===== config.mk =====
export PLATFORM = asap7
export DESIGN_NAME = river_crossing
export DESIGN_NICKNAME = d
export VERILOG_FILES = /design/src/rtl/rc_pkg.sv /design/src/rtl/rc_conflict_check.sv /design/src/rtl/river_crossing.sv
export SDC_FILE = /design/constraint.sdc
export NUM_CORES = 1
export LEC_CHECK = 0
export BUFFER_PORTS_ARGS = -buffer_cell BUFx2_ASAP7_75t_R
export CAP_MARGIN = 20
export CORE_MARGIN = 1.2
export CORE_UTILIZATION = 48
export CORNER = WC
export DETAILED_ROUTE_END_ITERATION = 7
export GPL_ROUTABILITY_DRIVEN = 0
export GPL_TIMING_DRIVEN = 0
export PLACE_DENSITY_LB_ADDON = 0.25
export SYNTH_ARGS = -nofsm -noshare
export SYNTH_HDL_FRONTEND = slang
export SYNTH_SLANG_ARGS = --single-unit
export TNS_END_PERCENT = 100

===== constraint.sdc =====
# times in ps, capacitances in fF
create_clock -name clk -period 405 [get_ports clk]
set_input_delay 60.75 -clock clk [delete_from_list [all_inputs] [get_ports clk]]
set_output_delay 60.75 -clock clk [all_outputs]
set_load 1 [all_outputs]

===== src/rtl/rc_pkg.sv =====
// Shared types and helpers for the river-crossing puzzle core.
package rc_pkg;

  typedef enum logic [1:0] {PLAY, DONE, FAIL} rc_fsm_e;

  localparam int RC_MAX_ITEMS = 32;

  // Wolf (2) eats sheep (1), sheep (1) eats cabbage (0).
  localparam logic [8:0] RC_WSC_EAT = 9'h088;

  function automatic int popcount(input logic [RC_MAX_ITEMS-1:0] v);
    int c;
    c = 0;
    for (int i = 0; i < RC_MAX_ITEMS; i++) c = c + int'(v[i]);
    return c;
  endfunction

endpackage


===== src/rtl/rc_conflict_check.sv =====
// Combinational predator/prey check: flags any eater left alone with its prey
// on the bank opposite the farmer.
module rc_conflict_check #(
  parameter int N_ITEMS = 3
) (
  input  logic [N_ITEMS:0]           state,
  input  logic [N_ITEMS*N_ITEMS-1:0] eat_mask,
  output logic                       error
);

  always_comb begin
    error = 1'b0;
    for (int i = 0; i < N_ITEMS; i++) begin
      for (int j = 0; j < N_ITEMS; j++) begin
        if (i != j && eat_mask[i*N_ITEMS+j] &&
            state[i] == state[j] && state[i] != state[N_ITEMS])
          error = 1'b1;
      end
    end
  end

endmodule


===== src/rtl/river_crossing.sv =====
// River-crossing puzzle core: validates and applies crossings, tracks win/loss.
// Define RC_UNDO_EN to add a circular move history with single-step undo.
module river_crossing
  import rc_pkg::*;
#(
  parameter int                           N_ITEMS    = 3,
  parameter int                           BOAT_CAP   = 1,
  parameter logic [N_ITEMS*N_ITEMS-1:0]   EAT_MASK   = RC_WSC_EAT,
  parameter int                           CNT_W      = 8,
  parameter int                           UNDO_DEPTH = 4
) (
  input  logic               clk,
  input  logic               rst,
  input  logic               move_valid,
  input  logic [N_ITEMS-1:0] move_mask,
  output logic               move_ready,
  input  logic               undo,
  output logic [N_ITEMS:0]   state,
  output logic               reject,
  output logic               error,
  output logic               done,
  output logic [CNT_W-1:0]   move_count
);

  localparam int N = N_ITEMS;

  function automatic logic [CNT_W-1:0] sat_inc(input logic [CNT_W-1:0] v);
    return (&v) ? v : v + CNT_W'(1);
  endfunction

  function automatic logic [CNT_W-1:0] floor_dec(input logic [CNT_W-1:0] v);
    return (v == '0) ? v : v - CNT_W'(1);
  endfunction

  logic [N:0]       state_q, state_d;
  rc_fsm_e          fsm_q, fsm_d;
  logic [CNT_W-1:0] cnt_q, cnt_d;
  logic             reject_q, reject_d;

  logic [N:0]       moved_state;
  logic             err_cur, err_nxt;
  logic             move_legal, accept;

  // One checker watches the registered state, the other the candidate move.
  rc_conflict_check #(.N_ITEMS(N)) u_check_cur (
    .state    (state_q),
    .eat_mask (EAT_MASK),
    .error    (err_cur)
  );

  rc_conflict_check #(.N_ITEMS(N)) u_check_nxt (
    .state    (moved_state),
    .eat_mask (EAT_MASK),
    .error    (err_nxt)
  );

  assign moved_state = state_q ^ {1'b1, move_mask};
  // Items must share the farmer's bank: bank bit XOR farmer bit must be 0.
  assign move_legal  = (popcount(RC_MAX_ITEMS'(move_mask)) <= BOAT_CAP) &&
                       ((move_mask & (state_q[N-1:0] ^ {N{state_q[N]}})) == '0);

`ifdef RC_UNDO_EN
  localparam int PTR_W  = (UNDO_DEPTH > 1) ? $clog2(UNDO_DEPTH) : 1;
  localparam int HCNT_W = $clog2(UNDO_DEPTH + 1);

  logic [N-1:0]      hist_q [UNDO_DEPTH];
  logic [PTR_W-1:0]  wptr_q, wptr_d, top_idx, wptr_inc;
  logic [HCNT_W-1:0] hcnt_q, hcnt_d;
  logic              hist_we;
  logic              undo_act;

  assign undo_act   = undo && (fsm_q != DONE);
  assign move_ready = (fsm_q == PLAY) && !undo;
  assign top_idx    = (wptr_q == '0) ? PTR_W'(UNDO_DEPTH - 1) : wptr_q - PTR_W'(1);
  assign wptr_inc   = (wptr_q == PTR_W'(UNDO_DEPTH - 1)) ? '0 : wptr_q + PTR_W'(1);
`else
  logic unused_undo;
  assign unused_undo = undo ^ UNDO_DEPTH[0];
  assign move_ready  = (fsm_q == PLAY);
`endif

  assign accept = move_valid && move_ready;

  always_comb begin
    state_d  = state_q;
    fsm_d    = fsm_q;
    cnt_d    = cnt_q;
    reject_d = 1'b0;
`ifdef RC_UNDO_EN
    wptr_d   = wptr_q;
    hcnt_d   = hcnt_q;
    hist_we  = 1'b0;
    if (undo_act) begin
      if (hcnt_q == '0) begin
        reject_d = 1'b1;
      end else begin
        state_d = state_q ^ {1'b1, hist_q[top_idx]};
        cnt_d   = floor_dec(cnt_q);
        wptr_d  = top_idx;
        hcnt_d  = hcnt_q - HCNT_W'(1);
        fsm_d   = PLAY;
      end
    end else
`endif
    if (accept) begin
      if (move_legal) begin
        state_d = moved_state;
        cnt_d   = sat_inc(cnt_q);
        if (err_nxt)          fsm_d = FAIL;
        else if (&moved_state) fsm_d = DONE;
        else                  fsm_d = PLAY;
`ifdef RC_UNDO_EN
        hist_we = 1'b1;
        wptr_d  = wptr_inc;
        if (hcnt_q != HCNT_W'(UNDO_DEPTH)) hcnt_d = hcnt_q + HCNT_W'(1);
`endif
      end else begin
        reject_d = 1'b1;
      end
    end
  end

  always_ff @(posedge clk or negedge rst) begin
    if (!rst) begin
      state_q  <= '0;
      fsm_q    <= PLAY;
      cnt_q    <= '0;
      reject_q <= 1'b0;
`ifdef RC_UNDO_EN
      wptr_q   <= '0;
      hcnt_q   <= '0;
`endif
    end else begin
      state_q  <= state_d;
      fsm_q    <= fsm_d;
      cnt_q    <= cnt_d;
      reject_q <= reject_d;
`ifdef RC_UNDO_EN
      wptr_q   <= wptr_d;
      hcnt_q   <= hcnt_d;
`endif
    end
  end

`ifdef RC_UNDO_EN
  // History payload needs no reset; hcnt_q alone marks which entries are live.
  always_ff @(posedge clk) begin
    if (hist_we) hist_q[wptr_q] <= move_mask;
  end
`endif

  assign state      = state_q;
  assign reject     = reject_q;
  assign error      = err_cur;
  assign done       = (&state_q) && !err_cur;
  assign move_count = cnt_q;

endmodule


==> run_results.csv, run 1 <==
group,metric,value,unit
routing,postRouteAntennaNets,0,
logic_synthesis,ys_types,29,
final_layout,fill_cells,157,
power,powerDensity,3150,mW/mm^2
routing,wl_per_cell,1.32,um
routing,drc,0,
grt,overflow,0,
floorplan,initial_utilization,49.9,%
final_layout,layout-drive-gt1-share,42.9,%
floorplan,rows,19,
final_layout,syn_to_final_growth,34.9,%
timing,finalSetupViolations,0,
routing,m3_length,120,um
cts,htreeDepth,1,
final_layout,final_common_cell,"BUFx2",
setup_path,r2r_cells,5,
setup_path,rrSetupSlack,6,ps
setup_path,path_cells,"OR4x1 -> OR3x1 -> OR3x1 -> AND3x4 -> XNOR2x1",
setup_path,crit_arrival,437,ps
timing,finalHoldViolations,0,
setup_path,required,443,ps
setup_path,cp_num_buf_inv,0,
power,vdd_drop_max,1.51,mV
logic_synthesis,synth_comb_area_leader,"simple AND/OR/NAND/NOR gates",
setup_path,slowest_stage,"DFFASRHQNx1",
cts,clock_sinks,15,
timing,maxSlewHeadroom,68.0,%
floorplan,die_area,59.0,um^2
setup_path,cp-end-kind,"register",
floorplan,die_w,7.68,um
grt,grt_pass1_vias,928,
logic_synthesis,synth_simple_gate_area_share,19.3,%
cts,cts_tree,"done",
floorplan,coreArea,26.9,um^2
cts,clk_pin_slew,45,ps
setup_path,path_class,"reg2reg",
grt,track_usage,5.05,%
placed_design,portBuffers,21,
logic_synthesis,netlist.area_leader.share,42.4,%
logic_synthesis,synthTopCellsByArea,"DFFASRHQNx1 (42%), XNOR2x1 (6.5%), INVx1 (3.9%)",
min_path,hold_class,"in2async",
floorplan,die_h,7.68,um
setup_path,critical-path-top-delay-family,"simple AND/OR/NAND/NOR gates",
timing,clock_skew,5.46,ps
logic_synthesis,yosysWarningCount,1,
timing,finalMaxSlewViolations,0,
final_layout,layout_common_cells,"BUFx2 (34), DFFASRHQNx1 (15), TIEHIx1 (15), INVx1 (12), NOR2x1 (6)",
routing,drt-initial-drc-count,24,
timing,finalCritPeriodShare,98.6,%
power,p_leak,0.235,uW
routing,finalWirelength,235,um
setup_path,cp-startpoint,"move_count[4]",
logic_synthesis,synth-compound-area-share,14.8,%
cts,cts-root-buf,"BUFx2",
grt,grt_max_degree,16,
logic_synthesis,syn_area,13.4,um^2
logic_synthesis,synthAdderAreaFrac,0,%
logic_synthesis,ys_ff_latch,15,
final_layout,layout.nets,148,
placed_design,dpl.hpwl,178,um
routing,top_layer_used,"M5",
grt,grt_pass1_wl,385,um
routing,firstDrtPassIters,2,
timing,tns,0,ps
final_layout,antenna_cells,0,
timing,rsz0062_at_grt,"true",
setup_path,critPathMaxStageDelay,122,ps
logic_synthesis,yosysTopAreaCell,"DFFASRHQNx1",
logic_synthesis,synth_area_per_cell,0.151,um^2
cts,cts_buffers,3,
setup_path,r2r-end,"move_count[1]",
power,total_power,56.9,uW
setup_path,worstReg2RegStart,"move_count[4]",
cts,clock_path_buffers,2,
setup_path,crit_path_start_kind,"register",
logic_synthesis,yosysSeqAreaShare,42.4,%
routing,route.m4.wl,17,um
logic_synthesis,yosys.area_share.xor_xnor,13.7,%
routing,vias_per_cell,5.28,
setup_path,crit_top_cell,"OR3x1",
cts,clk_latency,64,ps
timing,fin_crit,399,ps
run,maxCapViolCount,0,
logic_synthesis,syn-instance-count,89,
setup_path,path_depth,5,
timing,fmax,2500,MHz
routing,wl_m2,79,um
status,status,"finished clean",
floorplan,ios,23,
timing,worst_pin_slew,102,ps
setup_path,endpoint,"move_count[1]",
routing,num_vias,940,
setup_path,crit_path_max_fanout,5,
-- sequential cells by signal, indices dropped and copies added, names as in the netlist --
register / count
move_count: 8
state: 4
fsm_q: 2
reject: 1
-- metal layers --
layer  up-vias  track usage (%)
M1         370                -
M6           0                0
M2         502             10.0
M3          49             10.4
M4          19             1.62
M5           0             2.61
M7           -                0
-- cell usage after synthesis --
cell and instances:
AND3x4 1, TIEHIx1 1, DFFASRHQNx1 15, INVx2 2
AND3x2 1, INVx3 1, AOI21x1 2, OA211x2 2
XNOR2x1 5, AO21x1 4, BUFx12f 1, NAND2x1 2
AO22x1 2, AND3x1 4, OR3x1 2, NOR2x1 6
OR2x2 1, XOR2x2 3, OA21x2 2, INVx1 12
OAI21x1 2, INVx8 1, AOI211x1 1, XNOR2x2 3
BUFx6f 1, AND2x2 4, AOI22x1 2, AND4x1 3
OR4x1 3
-- worst min path at each step --
stage                          endpoint  cells after the start  startpoint
final                     move_count[5]                      2         rst
after detailed placement  move_count[5]                      1         rst
after floorplan                fsm_q[0]                      0         rst
after global routing      move_count[5]                      2         rst
after CTS                 move_count[5]                      2         rst
after global placement    move_count[4]                      1         rst
-- per-stage QoR --
stage	instances	util (%)	setup slack [ps]	hold WS (ps)	cell area, um^2
final	178	67.3	5.53	18.8	18.1
after global routing	178	67.3	-8.09	19.9	18.1
after global placement	162	62.0	-1.24	78.6	16.7
after floorplan	103	-	9.27	32.5	14.0
after CTS	172	65.2	1.69	20.0	17.5
after detailed placement	162	62.0	-7.57	79.6	16.7
-- cell families after synthesis --
family	count (synthesis)
buffers and inverters	18
AOI/OAI and AO/OA	17
other	1
DFF	15
and+or+nand+nor	27
xor gates and xnor gates	11
-- cell type report --
type | instances | area [um^2] | area share (%)
Sequential cell | 15 | 5.69 | 31.5
Multi-Input combinational cell | 55 | 6.50 | 36.0
Inverter | 16 | 0.860 | 4.76
Tap cell | 38 | 1.11 | 6.13
Timing Repair Buffer | 33 | 2.43 | 13.5
Tie cell | 15 | 0.656 | 3.63
Clock buffer | 4 | 0.423 | 2.34
Buffer | 2 | 0.408 | 2.26
-- power by group --
group / switching [uW] / internal [uW] / total, uW
clock: 11.4 / 14.0 / 25.4
sequential: 0 / 26.3 / 26.4
combinational: 3.12 / 1.82 / 5.12
-- timing repair --
action	4_1_cts	5_1_grt
endpoints found under the setup margin	2	7
hold buffers	1	0
setup buffers	5	6
hold endpoints to repair	15	0
pin swaps	0	3
gates resized for setup	0	3
Note: power is estimated with default switching activity, not from simulation.
==> inputs of run 2 (changes only) <==
CORE_MARGIN = 0.75   (was 1.2)
==> run_results.csv, run 2 (synthesis results as in run 1) <==
group,metric,value,unit
setup_path,path_cells,"INVx2 -> AO22x2 -> AOI22x1 -> AND3x4 -> BUFx12f -> AND3x4 -> XNOR2x1",
floorplan,die_w,6.78,um
power,powerDensity,3110,mW/mm^2
final_layout,final_common_cell,"BUFx2",
setup_path,crit_arrival,428,ps
routing,finalWirelength,242,um
power,pwr-share-comb,9.1,%
routing,wl_per_cell,1.33,um
setup_path,crit_top_cell,"AND3x4",
floorplan,die_h,6.78,um
power,intPower,42.2,uW
timing,clock_skew,5.77,ps
setup_path,path_class,"reg2reg",
floorplan,die_area,46.0,um^2
setup_path,crit_path_max_fanout,10,
timing,maxSlewHeadroom,68.4,%
cts,cts-root-buf,"BUFx2",
run,maxCapViolCount,0,
cts,cts_tree,"done",
grt,grt_pass1_wl,401,um
cts,clock_path_buffers,2,
routing,vias_per_cell,5.32,
status,status,"finished clean",
final_layout,antenna_cells,0,
timing,finalMaxSlewViolations,0,
placed_design,preCtsSetupSlack,-8.98,ps
power,power_frac_clock,44.7,%
timing,worst_pin_slew,101,ps
cts,clk_pin_slew,45,ps
routing,postRouteAntennaNets,0,
power,p_leak,0.245,uW
power,p_seq_share,46.1,%
power,p_switching,14.7,uW
final_layout,regArea,5.69,um^2
routing,firstDrtPassIters,2,
floorplan,rows,19,
grt,grt_max_degree,16,
grt,track_usage,7.33,%
final_layout,largest_reg_flops,8,
floorplan,ios,23,
timing,finalCritPeriodShare,97.3,%
setup_path,slowest_stage,"DFFASRHQNx1",
min_path,hold_class,"in2async",
setup_path,cp-end-kind,"register",
final_layout,syn_to_final_growth,37.2,%
cts,clock_sinks,15,
routing,drt-initial-drc-count,20,
timing,finalSetupViolations,0,
timing,fin_crit,394,ps
placed_design,dpl.hpwl,170,um
timing,fmax,2540,MHz
grt,overflow,0,
cts,clk_latency,65,ps
setup_path,crit_path_start_kind,"register",
timing,finalHoldViolations,0,
floorplan,coreArea,26.9,um^2
grt,grt_pass1_vias,976,
timing,setup_ws,11.0,ps
final_layout,layout.nets,152,
final_layout,fill_cells,133,
power,switching_share,25.8,%
final_layout,layout_common_cells,"BUFx2 (38), DFFASRHQNx1 (15), TIEHIx1 (15), INVx1 (12), NOR2x1 (6)",
floorplan,initial_utilization,49.9,%
cts,htreeDepth,1,
timing,fin_hold_ws,18.8,ps
setup_path,critPathMaxStageDelay,116,ps
routing,drc,0,
power,vdd_drop_max,1.66,mV
final_layout,multi_input_area,6.52,um^2
setup_path,required,439,ps
cts,cts_buffers,3,
placed_design,portBuffers,21,
routing,num_vias,969,
final_layout,layout-drive-gt1-share,45.1,%
==> run 2: cell types whose count changed in the layout (fill, tap and decap cells not counted) <==
cell | before | now
BUFx2 | 34 | 38
AO22x1 | 2 | 1
AO22x2 | 0 | 1
==> run 2: per-layer routing <==
metal  up-vias  wire, um  GRT usage [%]  share of wire [%]
M7           -         0              0                  0
M1         380         -              -                  -
M4          21        16           1.75                6.6
M3          50       126           15.8                 52
M5           0        17           4.72                7.0
M6           0         0              0                  0
M2         518        82           13.7                 34
==> run 2: worst max-delay path: cells and delay by family (launching register included) <==
family          cells  cell delay [ps]
simple gates        2               91
xor+xnor            1               32
compound gates      2               72
flops               1              116
buf+inv             2               52
==> run 2: power groups by stage <==
| stage | combinational (uW) | clock, uW | sequential (uW) |
|---|---|---|---|
| 2_1_floorplan | 3.12 | 0 | 27.3 |
| 3_3_place_gp | 4.89 | 0 | 27.3 |
| 3_5_place_dp | 4.95 | 0 | 27.3 |
| 4_1_cts | 5.09 | 25.8 | 26.4 |
| 5_1_grt | 5.60 | 27.1 | 26.4 |
| 6_report | 5.23 | 25.6 | 26.4 |
==> run 2: path summary, 6_finish.rpt <==
path	from	to	slack [ps]	depth (start not counted)
setup reg to reg	state[2]	move_count[1]	11	7
hold / removal	rst	move_count[1]	19	2
max in group asynchronous	rst	reject	353	2
hold reg to reg	fsm_q[1]	fsm_q[1]	84	1
min in group clk	move_valid	reject	59	4
setup / recovery	state[2]	move_count[1]	11	7
==> run 2: per-stage QoR <==
step	TNS [ps]	cell area [um^2]	total power (uW)	instances	utilization (%)
6_report	0	18.4	57.2	182	68.4
5_1_grt	-0.724	18.4	59.0	182	68.4
3_5_place_dp	-8.98	16.7	32.2	162	62.0
4_1_cts	0	17.7	57.2	174	65.7
2_1_floorplan	0	14.0	30.4	103	-
3_3_place_gp	-1.21	16.7	32.2	162	62.0
==> run 2: repair_timing <==
| item | 4_1_cts | 5_1_grt |
|---|---|---|
| pin swaps | 0 | 4 |
| resized for setup | 0 | 4 |
| endpoints found under the hold margin | 15 | 0 |
| setup buffers | 7 | 8 |
| endpoints found under the setup margin | 2 | 5 |
| hold buffers | 1 | 0 |
==> run 2: area by class of cell <==
| class | count | share of cell area, % |
|---|---|---|
| Buffer | 2 | 2.22 |
| Clock buffer | 4 | 2.30 |
| Inverter | 16 | 4.68 |
| Multi-Input combinational cell | 55 | 35.4 |
| Sequential cell | 15 | 30.9 |
| Tap cell | 38 | 6.03 |
| Tie cell | 15 | 3.57 |
| Timing Repair Buffer | 37 | 14.8 |
